[config.mk]
export PLATFORM = asap7
export DESIGN_NAME = sel_decode
export DESIGN_NICKNAME = d
export VERILOG_FILES = /design/src/rtl/sel_decode_pkg.sv /design/src/rtl/sel_decode_core.sv /design/src/rtl/sel_decode.sv
export SDC_FILE = /design/constraint.sdc
export NUM_CORES = 1
export LEC_CHECK = 0
export ABC_AREA = 1
export BUFFER_PORTS_ARGS = -buffer_cell BUFx2_ASAP7_75t_R
export CORE_AREA = 1 1 5.1 5.3
export CORNER = BC
export DETAILED_ROUTE_END_ITERATION = 10
export DIE_AREA = 0 0 6.1 6.3
export PLACE_DENSITY_LB_ADDON = 0.1
export REMOVE_ABC_BUFFERS = 1
export SETUP_SLACK_MARGIN = 15.0
export SLEW_MARGIN = 40
export SYNTH_ARGS = -nofsm -noshare
export SYNTH_HDL_FRONTEND = slang
export SYNTH_SLANG_ARGS = --single-unit
[constraint.sdc]
# times in ps, capacitances in fF
create_clock -name i_clk -period 100 [get_ports i_clk]
set_input_delay 10 -clock i_clk [delete_from_list [all_inputs] [get_ports i_clk]]
set_output_delay 10 -clock i_clk [all_outputs]
set_load 2 [all_outputs]
[src/rtl/sel_decode_pkg.sv]
// Package: sel_decode_pkg
// Shared widths and types for the registered 3-to-8 row-select decoder.
package sel_decode_pkg;

    localparam int ADR_W = 3;
    localparam int SEL_N = 8;

    typedef logic [ADR_W-1:0] adr_t;
    typedef logic [SEL_N-1:0] sel_t;

    // Value driven on every row-select line when no row is selected.
    localparam sel_t SEL_NONE = '0;

endpackage : sel_decode_pkg

[src/rtl/sel_decode_core.sv]
// Module: sel_decode_core
// Purely combinational 3-to-8 one-hot decode of a qualified word address.
// With valid=0 no row is selected.
module sel_decode_core
    import sel_decode_pkg::*;
(
    input  logic [ADR_W-1:0] adr,
    input  logic             valid,
    output logic [SEL_N-1:0] sel
);

    // Decode the address into a single active-high row select.
    always_comb begin
        // NOTE: default assignment first so every path drives sel; otherwise a latch is inferred.
        sel = SEL_NONE;
        if (valid) begin
            sel[adr] = 1'b1;
        end
    end

endmodule : sel_decode_core

[src/rtl/sel_decode.sv]
// Module: sel_decode
// Registered 3-to-8 one-hot row-select decoder for the 8x8 bit memory array.
// One clock of latency from a qualified address to its row select; reset is
// asynchronous and active-high and clears every select line.
// Build option: define SEL_DECODE_HOLD_EN to keep the last decoded row
// selected while valid=0 (reset still clears it). Undefined, valid=0 clears
// all selects on the next edge.
module sel_decode
    import sel_decode_pkg::*;
(
    input  logic i_clk,
    input  logic i_rst,
    input  logic i_adr0,
    input  logic i_adr1,
    input  logic i_adr2,
    input  logic valid,
    output logic o_adr0,
    output logic o_adr1,
    output logic o_adr2,
    output logic o_adr3,
    output logic o_adr4,
    output logic o_adr5,
    output logic o_adr6,
    output logic o_adr7
);

    adr_t adrPacked;
    sel_t selNext;
    sel_t selReg;

    // Gather the individual address pins into one unsigned word address.
    assign adrPacked = {i_adr2, i_adr1, i_adr0};

    sel_decode_core uDecode (
        .adr   (adrPacked),
        .valid (valid),
        .sel   (selNext)
    );

    // Select register: cleared asynchronously by reset, loaded every edge.
    always_ff @(posedge i_clk or posedge i_rst) begin
        if (i_rst) begin
            // NOTE: sequential state uses non-blocking assignment so all flops update together at the edge.
            selReg <= SEL_NONE;
`ifdef SEL_DECODE_HOLD_EN
        end else if (valid) begin
            // Idle cycles leave the last decoded row selected.
            selReg <= selNext;
        end
`else
        end else begin
            // The decoder already yields all-zero when valid=0.
            selReg <= selNext;
        end
`endif
    end

    // Drive the word-line select outputs straight from the register.
    assign o_adr0 = selReg[0];
    assign o_adr1 = selReg[1];
    assign o_adr2 = selReg[2];
    assign o_adr3 = selReg[3];
    assign o_adr4 = selReg[4];
    assign o_adr5 = selReg[5];
    assign o_adr6 = selReg[6];
    assign o_adr7 = selReg[7];

endmodule : sel_decode

* Yosys cells after proc, flatten, opt, wreduce, memory -nomap -nowiden
Index checks and enable logic that the tools add are counted.
** Operators by class
- Reductions and logical operators :: 1
- Magnitude comparators :: 2
- Muxes and demuxes :: 3
** Operators with widths (number)
- $mux 8 :: 1
- $lt 3x4->1 const B :: 1
- $demux 1 s3 :: 1
- $ge 3x1->1 const B :: 1
- $logic_and 1x1->1 :: 1
- $mux 1 :: 1
** Word-level totals
- Input bits :: 6
- Bits in registers :: 8

* Longest topological paths before layout
Gate-level depths: netlist of the first run.
- Depth in word-level cells :: 5
- Mapped depth :: 3
- Depth with buffers taken out :: 3

* Hierarchy
A second synthesis of the first run with hierarchy kept.
** Second synthesis, totals
- Cells, all modules :: 35
- Area, all modules :: 5.409 µm²
** By module, submodules not included
- sel_decode :: area each 3.732 µm², times used 1, cells each 18
- sel_decode_core :: area each 1.677 µm², times used 1, cells each 17

* Worst setup path before layout of the first run
OpenSTA, ideal clock, no wires.
- Kind :: flip-flop to output port
- Start point :: register selReg[0]
- End point :: output o_adr0
- Path slack :: 43.7 ps
- Path buffers :: 0
- Cell stages (with the launch flop) :: 2
- Data arrival time :: 46.3 ps
- Required time :: 90.0 ps
- Cells stage by stage :: DFFASRHQNx1 INVx1
** RTL lines
- start: declaration :: RTL line sel_decode.sv:29 : sel_t selReg;
- start signal: assignment :: RTL line sel_decode.sv:53 : selReg <= selNext;
- end: declaration :: RTL line sel_decode.sv:17 : output logic o_adr0,
No word-level cell between the ends.

* Worst setup path after layout of the first run
- Start point :: register selReg[5]
- End point :: output o_adr5
** RTL lines
- end: declaration :: RTL line sel_decode.sv:22 : output logic o_adr5,
No word-level cell between the ends.

==> results of run 1 <==
==> how the worst max path moves through the flow <==
stage	from	end	slack [ps]	cells after the start
5_1_grt	selReg[5]	o_adr5	-0.3	2
3_5_place_dp	selReg[5]	o_adr5	31	2
3_3_place_gp	i_adr2	selReg[3]	32	4
2_1_floorplan	selReg[0]	o_adr0	44	1
6_report	selReg[5]	o_adr5	2	2
4_1_cts	selReg[5]	o_adr5	2	2
==> layout make-up <==
| cell class | count | area (um2) | share of cell area [%] |
|---|---|---|---|
| tie | 8 | 0.350 | 4.60 |
| tap | 30 | 0.875 | 11.5 |
| timing repair buffer | 14 | 1.14 | 14.9 |
| multi-input combinational | 14 | 1.40 | 18.4 |
| clock buffer | 3 | 0.219 | 2.87 |
| inverter | 12 | 0.598 | 7.85 |
| sequential | 8 | 3.03 | 39.8 |
==> worst max-delay path, delay by kind of cell (launching register included) <==
kind,cells,cell delay (ps)
flops,1,39
buf+inv,2,22
==> report_power, final <==
part	internal (uW)	total (uW)	switching (uW)
combinational	12.9	35.6	22.7
sequential	74.9	75.7	0.879
clock	40.0	76.5	36.5
==> stage by stage <==
step | setup slack (ps) | instances | TNS (ps)
6_report | 2.50 | 89 | 0
5_1_grt | -0.340 | 89 | -0.732
4_1_cts | 1.64 | 89 | 0
3_5_place_dp | 31.1 | 85 | 0
3_3_place_gp | 31.8 | 85 | 0
2_1_floorplan | 43.7 | 42 | 0
==> layout by cell type, fill, tap and decap left out <==
| master | count |
|---|---|
| BUFx2 | 9 |
| INVx1 | 9 |
| DFFASRHQNx1 | 8 |
| TIEHIx1 | 8 |
| NOR2x1 | 8 |
| INVx3 | 2 |
| BUFx3 | 8 |
| NAND2x2 | 3 |
| INVx2 | 1 |
| NAND2x1 | 3 |
==> per-layer routing <==
| layer | wire, um | GRT usage [%] | share of wire [%] | up-vias |
|---|---|---|---|---|
| M7 | 0 | 0 | 0 | - |
| M6 | 0 | 0 | 0 | 0 |
| M5 | 5 | 2.18 | 8.3 | 0 |
| M4 | 11 | 3.56 | 18 | 6 |
| M3 | 26 | 4.56 | 43 | 16 |
| M2 | 17 | 3.12 | 28 | 137 |
| M1 | - | - | - | 132 |
==> what timing repair did <==
action	4_1_cts	5_1_grt
gates resized for setup	8	0
hold endpoints to repair	8	0
setup buffers	0	0
hold buffers	1	0
setup endpoints to repair	8	8
==> logic make-up (layout without fill, tap and decap cells) <==
kind of cell / after synthesis / count (layout)
buf+inv: 12 / 29
flops: 8 / 8
other cells: 1 / 8
simple gates: 14 / 14
==> PnR_summary.wiki, run 1 <==
{| class="wikitable"
! Metric !! Value
|-
| Portion of the post-synthesis area used by sequential elements || ~60%
|-
| Initial cell density of the core || between 30% and 40%
|-
| Drt via density || 3.27
|-
| Final Cell Area || 7.61 um2
|-
| Site Rows || 15
|-
| Final hold slack || 3.53 ps
|-
| Total gr overflow || 0
|-
| Startpoint class of the critical path || register
|-
| Largest cells by area after synthesis || DFFASRHQNx1 60%, NOR2x1 14%, NAND2x2 8.6%
|-
| Overall power || roughly 190 uW
|-
| Pin count of the biggest net entering global routing || 9
|-
| Count of pins on the block boundary || 14
|-
| CP max FO || 1
|-
| Dominant combinational cell family by area after synthesis || simple AND/OR/NAND/NOR gates
|-
| H-tree depth reported by CTS || 1
|-
| Final net count || 67
|-
| Worst Setup End Kind || primary output
|-
| Total placed instance area || 7.20 um2
|-
| Final critical-path required period || 97.5 ps
|-
| Class of the tightest hold or removal check || in -> reg
|-
| Clock-pin slew on the worst setup and hold paths || 10 ps
|-
| Count of warnings emitted by yosys || 1
|-
| Core Util, Final || 46.4%
|-
| Relative slew slack || 85.6%
|-
| Via count || between 200 and 300
|-
| Register with the highest flop count || selReg
|-
| Wire length per cell after detailed routing || 0.674 um
|-
| P_leak || 0.00312 uW
|-
| Worst Hold End || selReg[7]
|-
| Post-synthesis to final-layout area growth || 50.0%
|-
| Clock root buffer || BUFx2
|-
| Number of global-route vias before repair || 336
|-
| Xor/xnor share of the synthesized area || 0%
|-
| Delay of the slowest cell on the worst path || ~39 ps
|-
| Maximum clock frequency || 10.3 GHz
|-
| Number of nets with antenna violations after routing || 0
|-
| Dominant register cell in the synthesized netlist || DFFASRHQNx1
|-
| Adder and majority cell fraction of the synthesized area || 0%
|-
| Most common cell in the netlist || INVx1
|-
| Count of unresolved DRC violations after routing || 0
|-
| TritonCTS sink count || 8
|-
| TritonRoute pass-1 iters || 3
|-
| Cell type with the largest total area after synthesis || DFFASRHQNx1
|-
| Share of flip-flops with an asynchronous set or reset after synthesis || 100%
|-
| Setup Crit Path Kind || reg -> out
|-
| CTS max path bufs || 2
|-
| Horizontal die dimension || 6.10 um
|-
| Worst EP required || 90 ps
|-
| Core region area || 16.4 um2
|-
| Share of synthesized cell area in and, or, nand and nor gates || around 28%
|-
| Cell with the largest stage delay on the worst path || DFFASRHQNx1
|-
| Distinct cell type count after synthesis || 8
|-
| Number of input and output port buffers inserted || 13
|-
| Largest registers ranked by flip-flop count || selReg x8
|-
| Maximum Capacitance Violations || 0
|-
| Slew at the pin closest to its max-slew limit || 46.2 ps
|-
| Synthesized-area fraction occupied by ao, oa, aoi and oai cells || 0%
|-
| Die Outline Area || 38.4 um2
|-
| Power per Cell Area || 24,700 mW/mm2
|-
| Total of endpoints with negative setup slack in the final report || 0
|-
| Flip-flop count of the largest register after layout || 8
|-
| Last weighted congestion value of the routability-driven placer || 0.458
|-
| Max-slew violation count || 0
|-
| DIE HEIGHT || 6.30 um
|-
| Global-route wire length before repair || 119 um
|-
| Result of the run || complete, no violations
|-
| Post-detailed-routing wire length || 60 um
|-
| Cells traversed along the worst timing path || INVx1 > BUFx3
|-
| CP arrival || 88 ps
|-
| Peak VDD IR || 5.50 mV
|-
| Post-route fraction of the period consumed by the critical path || just under 100%
|-
| Final HPWL DP || 58.1 um
|-
| Number of synthesized register bits || 8
|-
| Fraction of layout instances using a drive strength above 1 || around 40%
|-
| Worst Hold Path Cells || 3
|-
| CTS tree || built
|-
| Final hold violations || 0
|-
| GRT Resource Usage Total || 2.64%
|-
| Per-instance average area after synthesis || 0.145 um2
|-
| Top-area cell type share of the netlist area || 59.8%
|-
| Filler cell count in the final layout || about 100
|-
| Initial DRC Count || 1
|-
| RSZ-0062 raised after global routing || yes
|-
| Mapped cell area || 5.07 um2
|-
| Top cell types by occurrence after synthesis || 9 x INVx1, 8 x DFFASRHQNx1, 8 x NOR2x1, 3 x NAND2x1, 3 x NAND2x2
|-
| Number of diodes || 0
|-
| Syn Inst Count || 35
|-
| CTS Buf Count || 3
|-
| Hold path start || valid
|}
Power figures use the tool's default switching activity.
==> run 2: changes to the inputs <==
--- a/config.mk
+++ b/config.mk
@@ -6,12 +6,12 @@
 export NUM_CORES = 1
 export LEC_CHECK = 0
 export ABC_AREA = 1
-export BUFFER_PORTS_ARGS = -buffer_cell BUFx2_ASAP7_75t_R
 export CORE_AREA = 1 1 5.1 5.3
 export CORNER = BC
 export DETAILED_ROUTE_END_ITERATION = 10
 export DIE_AREA = 0 0 6.1 6.3
-export PLACE_DENSITY_LB_ADDON = 0.1
+export DONT_BUFFER_PORTS = 1
+export PLACE_DENSITY = 0.51
 export REMOVE_ABC_BUFFERS = 1
 export SETUP_SLACK_MARGIN = 15.0
 export SLEW_MARGIN = 40
==> run 2 against run 1 <==
Cell area is 4.4% lower. Routed wire length stayed put. Final cell count shrank 3.4%. Via count is 1.0% higher. Power is 1.3% lower. Critical path depth shrank 1.
==> PnR_summary.wiki, run 2 (synthesized netlist as in run 1, its figures left out) <==
{| class="wikitable"
! Metric !! Value
|-
| Result of the run || complete, no violations
|-
| Initial cell density of the core || 30.9% (unchanged)
|-
| Horizontal die dimension || 6.10 um (unchanged)
|-
| Peak VDD IR || 4.85 mV (-12%)
|-
| Setup Crit Path Kind || reg -> out
|-
| Most congested layer reported by global routing || M3
|-
| Resize count post-CTS || 0 (-8)
|-
| Largest registers ranked by flip-flop count || selReg x8
|-
| Post-detailed-routing wire length || 60 um (unchanged)
|-
| CP arrival || 77 ps (-10 ps)
|-
| Clock root buffer || BUFx2
|-
| Final HPWL DP || 53.9 um (-7.2%)
|-
| Post-route fraction of the period consumed by the critical path || 87.2% (-10 points)
|-
| Via count || 294 (+1.0%)
|-
| Die Outline Area || 38.4 um2 (unchanged)
|-
| CTS Buf Count || 3 (unchanged)
|-
| Relative slew slack || 92.2% (+6.7 points)
|-
| Worst Setup Slack post-DPL || 42.4 ps (+11.2 ps)
|-
| Maximum clock frequency || 11.5 GHz (+12%)
|-
| Wire length per cell after detailed routing || 0.698 um (+3.5%)
|-
| Delay of the slowest cell on the worst path || 38 ps (about the same)
|-
| Number of input and output port buffers inserted || 0 (-13)
|-
| Global Route M2 Usage || 2.91% (-0.21 points)
|-
| Global-route track usage on M4 || 0.917% (-2.6 points)
|-
| Startpoint class of the critical path || register
|-
| Class of the tightest hold or removal check || in -> reg
|-
| Clock-pin slew on the worst setup and hold paths || 11 ps (about the same)
|-
| GR Layer Usage M3 || 4.31% (-0.24 points)
|-
| Drt via density || 3.42 (+4.6%)
|-
| Cell with the largest stage delay on the worst path || DFFASRHQNx1
|-
| Count of pins on the block boundary || 14 (unchanged)
|-
| Final hold violations || 0 (unchanged)
|-
| Maximum Capacitance Violations || 0 (unchanged)
|-
| Cells traversed along the worst timing path || INVx1
|-
| Number of post-CTS setup repair buffers || 0 (unchanged)
|-
| CTS max path bufs || 2 (unchanged)
|-
| Final net count || 64 (-4.5%)
|-
| Worst Setup End Kind || primary output
|-
| Buffering stage count on the worst path with inverters included || 1 (-1)
|-
| Last weighted congestion value of the routability-driven placer || 0.457 (-0.22%)
|-
| Global-route wire length before repair || 109 um (-8.4%)
|-
| Total gr overflow || 0 (unchanged)
|-
| P_leak || 0.00267 uW (-14%)
|-
| Register with the highest flop count || selReg
|-
| Fraction of layout instances using a drive strength above 1 || 35.7% (-3.3 points)
|-
| Kind of cell adding the most delay to the critical path || flip-flops
|-
| Number of nets with antenna violations after routing || 0 (unchanged)
|-
| H-tree depth reported by CTS || 1 (unchanged)
|-
| CTS tree || built
|-
| Initial DRC Count || 0 (-1)
|-
| Number of diodes || 0 (unchanged)
|-
| Worst EP required || 90 ps (about the same)
|-
| CP max FO || 1 (unchanged)
|-
| Count of unresolved DRC violations after routing || 0 (unchanged)
|-
| Final setup slack of the worst path || 12.8 ps (+10.3 ps)
|-
| Power per Cell Area || 25,500 mW/mm2 (+3.2%)
|-
| GRT Resource Usage Total || 2.37% (-0.27 points)
|-
| RSZ-0062 raised after global routing || yes
|-
| Site Rows || 15 (unchanged)
|-
| Number of global-route vias before repair || 314 (-6.5%)
|-
| Final critical-path required period || 87.2 ps (-10.3 ps)
|-
| Highest-count cells in the layout ignoring fill and taps || 14 x BUFx2, 9 x INVx1, 8 x NOR2x1, 8 x DFFASRHQNx1, 8 x TIEHIx1
|-
| Pin count of the biggest net entering global routing || 9 (unchanged)
|-
| Most common cell after layout, fill and taps aside || BUFx2
|-
| Core region area || 16.4 um2 (unchanged)
|-
| Total negative slack for setup checks || 0 ps (unchanged)
|-
| Post-synthesis to final-layout area growth || 43.4%
|-
| Total of endpoints with negative setup slack in the final report || 0 (unchanged)
|-
| Max-slew violation count || 0 (unchanged)
|-
| TritonRoute pass-1 iters || 1 (-2)
|-
| TritonCTS sink count || 8 (unchanged)
|-
| Flip-flop count of the largest register after layout || 8 (unchanged)
|-
| Slew at the pin closest to its max-slew limit || 24.9 ps (-21.3 ps)
|-
| DIE HEIGHT || 6.30 um (unchanged)
|}
run 2: cell types whose count changed in the layout (fill, tap and decap cells not counted), sizes merged:
cell,before,now
BUF,17,14
run 2: cell type report:
type	instances	area, um2
Sequential cell	8	3.03
Clock buffer	3	0.219
Timing Repair Buffer	11	0.802
Tie cell	8	0.350
Fill cell	101	9.13
Multi-Input combinational cell	14	1.40
Inverter	12	0.598
Tap cell	30	0.875
run 2: path summary, 6_finish.rpt:
path                           start        end  slack [ps]  depth (start not counted)
setup / recovery           selReg[0]     o_adr0          13                          1
hold / removal                i_adr0  selReg[7]         0.5                          3
max in group asynchronous      i_rst  selReg[4]          79                          4
min in group asynchronous      i_rst  selReg[1]           7                          4
run 2: per-layer routing:
metal | up-vias | wire length [um]
M7 | - | 0
M6 | 0 | 0
M5 | 0 | 10
M4 | 11 | 8
M3 | 17 | 28
M2 | 140 | 12
M1 | 126 | -
run 2: repair_timing:
action / 4_1_cts / 5_1_grt
cloned: 0 / 0
endpoints found under the hold margin: 16 / 0
endpoints found under the setup margin: 8 / 8
hold buffers: 11 / 0
run 2: report_power, final:
group | switching, uW | internal (uW) | leakage, uW
Sequential | 0.843 | 74.9 | 0.000817
Clock | 35.8 | 40.0 | 0.000130
Combinational | 22.1 | 11.8 | 0.00172
run 2: per-stage QoR:
stage	instances	area, um2	hold WS (ps)	power, uW	utilization (%)
6_report	86	7.28	0.532	185	44.4
2_1_floorplan	42	5.38	7.27	98.1	-
3_3_place_gp	72	6.25	6.61	99.4	38.1
5_1_grt	86	7.28	0.571	193	44.4
3_5_place_dp	72	6.25	6.68	99.5	38.1
4_1_cts	86	7.28	0.894	187	44.4
==> run 3: changes to the inputs <==
--- a/config.mk
+++ b/config.mk
@@ -13,7 +13,7 @@
 export DONT_BUFFER_PORTS = 1
 export PLACE_DENSITY = 0.51
 export REMOVE_ABC_BUFFERS = 1
-export SETUP_SLACK_MARGIN = 15.0
+export SETUP_SLACK_MARGIN = 40.0
 export SLEW_MARGIN = 40
 export SYNTH_ARGS = -nofsm -noshare
 export SYNTH_HDL_FRONTEND = slang
==> run 3 against run 2 <==
Hold slack barely moved. Combinational power barely moved. Maximum frequency barely moved. Non-clock buffer count fell by 1. Die area did not move. Critical path depth did not move. Global-route usage did not move. Power barely moved. Via count fell by 2.4%. Setup slack barely moved. Clock power barely moved. Critical endpoint unchanged.
==> PnR_summary.wiki, run 3 (synthesized netlist as in run 1, its figures left out) <==
{| class="wikitable"
! Metric !! Value
|-
| CTS Buf Count || 3 (unchanged)
|-
| Number of diodes || 0 (unchanged)
|-
| Drt via density || 3.38 (-1.2%)
|-
| TritonRoute pass-1 iters || 1 (unchanged)
|-
| Worst Setup End Kind || primary output
|-
| DIE HEIGHT || 6.30 um (unchanged)
|-
| Final net count || 63 (-1.6%)
|-
| P_leak || 0.00266 uW (-0.30%)
|-
| Buffering stage count on the worst path with inverters included || 1 (unchanged)
|-
| Largest registers ranked by flip-flop count || selReg x8
|-
| Wire length per cell after detailed routing || 0.694 um (-0.51%)
|-
| Count of pins on the block boundary || 14 (unchanged)
|-
| Number of input and output port buffers inserted || 0 (unchanged)
|-
| Via count || 287 (-2.4%)
|-
| Register with the highest flop count || selReg
|-
| GRT Resource Usage Total || 2.37% (unchanged)
|-
| Cells traversed along the worst timing path || INVx1
|-
| Die Outline Area || 38.4 um2 (unchanged)
|-
| Portion of total power attributed to sequential cells || 40.8% (about the same)
|-
| Peak VDD IR || 4.84 mV (-0.13%)
|-
| Highest-count cells in the layout ignoring fill and taps || 11 x BUFx2, 9 x INVx1, 8 x NOR2x1, 8 x DFFASRHQNx1, 8 x TIEHIx1
|-
| Final HPWL DP || 53.9 um (unchanged)
|-
| Post-detailed-routing wire length || 59 um (-1.7%)
|-
| Maximum clock frequency || 11.5 GHz (about the same)
|-
| Number of nets with antenna violations after routing || 0 (unchanged)
|-
| Final instance count without filler cells || 85 (-1.2%)
|-
| Switching share of total power || 31.6% (-0.11 points)
|-
| Post-synthesis to final-layout area growth || 42.5%
|-
| Cell with the largest stage delay on the worst path || DFFASRHQNx1
|-
| Most common cell after layout, fill and taps aside || BUFx2
|-
| Site Rows || 15 (unchanged)
|-
| Final Cell Area || 7.23 um2 (-0.60%)
|-
| Gate power share || 18.4% (+0.2 points)
|-
| Net switching power || 58.6 uW (-0.25%)
|-
| Core region area || 16.4 um2 (unchanged)
|-
| Horizontal die dimension || 6.10 um (unchanged)
|-
| Count of unresolved DRC violations after routing || 0 (unchanged)
|-
| Class of the tightest hold or removal check || in -> reg
|-
| Flip-flop count of the largest register after layout || 8 (unchanged)
|-
| Last weighted congestion value of the routability-driven placer || 0.457 (unchanged)
|-
| CP max FO || 1 (unchanged)
|-
| RSZ-0062 raised after global routing || yes
|-
| Internal Dissipation || 127 uW (+0.25%)
|-
| Total gr overflow || 0 (unchanged)
|-
| Startpoint class of the critical path || register
|-
| Clock root buffer || BUFx2
|-
| Worst EP required || 90 ps (about the same)
|-
| Final critical-path required period || 87.1 ps (-0.0479 ps)
|-
| Worst setup path startpoint || selReg[0]
|-
| H-tree depth reported by CTS || 1 (unchanged)
|-
| Maximum Capacitance Violations || 0 (unchanged)
|-
| Number of global-route vias before repair || 314 (unchanged)
|-
| Hold path start || i_adr0
|-
| CP arrival || 77 ps (about the same)
|-
| Final hold violations || 0 (unchanged)
|-
| Clock-pin slew on the worst setup and hold paths || 11 ps (about the same)
|-
| Power per Cell Area || 25,700 mW/mm2 (+0.70%)
|-
| Initial cell density of the core || 30.9% (unchanged)
|-
| Global-route wire length before repair || 109 um (unchanged)
|-
| CTS max path bufs || 2 (unchanged)
|-
| TritonCTS sink count || 8 (unchanged)
|-
| Pin count of the biggest net entering global routing || 9 (unchanged)
|-
| Fraction of layout instances using a drive strength above 1 || 34.5% (-1.2 points)
|-
| Setup Crit Path Kind || reg -> out
|-
| Delay of the slowest cell on the worst path || 38 ps (about the same)
|-
| Number of post-CTS setup repair buffers || 0 (unchanged)
|-
| Proportion of power drawn by the clock network || 40.8% (about the same)
|-
| Slew at the pin closest to its max-slew limit || 24.9 ps (-0.00256 ps)
|-
| Kind of cell adding the most delay to the critical path || flip-flops
|-
| Number of placed cells counting well taps || 72 (unchanged)
|-
| CTS tree || built
|-
| Result of the run || complete, no violations
|-
| Post-route fraction of the period consumed by the critical path || 87.1% (about the same)
|-
| Relative slew slack || 92.2% (about the same)
|-
| Total placed instance area || 6.25 um2 (unchanged)
|-
| Total of endpoints with negative setup slack in the final report || 0 (unchanged)
|-
| Max-slew violation count || 0 (unchanged)
|-
| Total negative slack for setup checks || 0 ps (unchanged)
|-
| Initial DRC Count || 0 (unchanged)
|}
## run 3: cell type report
| type | instances | area [um2] |
|---|---|---|
| tie | 8 | 0.350 |
| tap | 30 | 0.875 |
| clock buffer | 3 | 0.219 |
| timing repair buffer | 10 | 0.758 |
| fill | 97 | 9.17 |
| inverter | 12 | 0.598 |
| multi-input combinational | 14 | 1.40 |
| sequential | 8 | 3.03 |
## run 3: metrics by stage
| step | utilization (%) | hold WS, ps | setup WS (ps) | total power (uW) |
|---|---|---|---|---|
| floorplan | - | 7.27 | 43.7 | 98.1 |
| global placement | 38.1 | 6.61 | 42.5 | 99.4 |
| detailed placement | 38.1 | 6.68 | 42.4 | 99.5 |
| CTS | 43.9 | 0.894 | 12.5 | 186 |
| global route | 44.1 | 0.571 | 9.21 | 193 |
| finish | 44.1 | 0.534 | 12.9 | 186 |
## run 3: power by group through the flow
stage | Sequential [uW] | Clock (uW) | Combinational [uW]
6_report | 75.7 | 75.7 | 34.1
3_5_place_dp | 77.2 | 0 | 22.3
4_1_cts | 75.7 | 76.7 | 33.8
3_3_place_gp | 77.2 | 0 | 22.2
5_1_grt | 75.8 | 81.3 | 36.1
2_1_floorplan | 77.1 | 0 | 20.9
## run 3: metal layers
metal	track usage, %	vias up	wire length [um]
M1	-	124	-
M2	2.91	135	12
M3	4.31	17	28
M4	0.917	11	8
M5	3.70	0	10
M6	0	0	0
M7	0	-	0
## run 3: what timing repair did
item / in CTS / in global routing
gates cloned: 0 / 0
endpoints found under the setup margin: 8 / 9
endpoints found under the hold margin: 16 / 0
resized for setup: 0 / 2
hold buffers: 10 / 0
pin swaps: 0 / 0
## run 3: worst paths after layout
check                            end  slack (ps)  cells past startpoint
max in group asynchronous  selReg[4]          79                      4
max                           o_adr0          13                      1
min in group asynchronous  selReg[1]           8                      4
min                        selReg[7]         0.5                      3
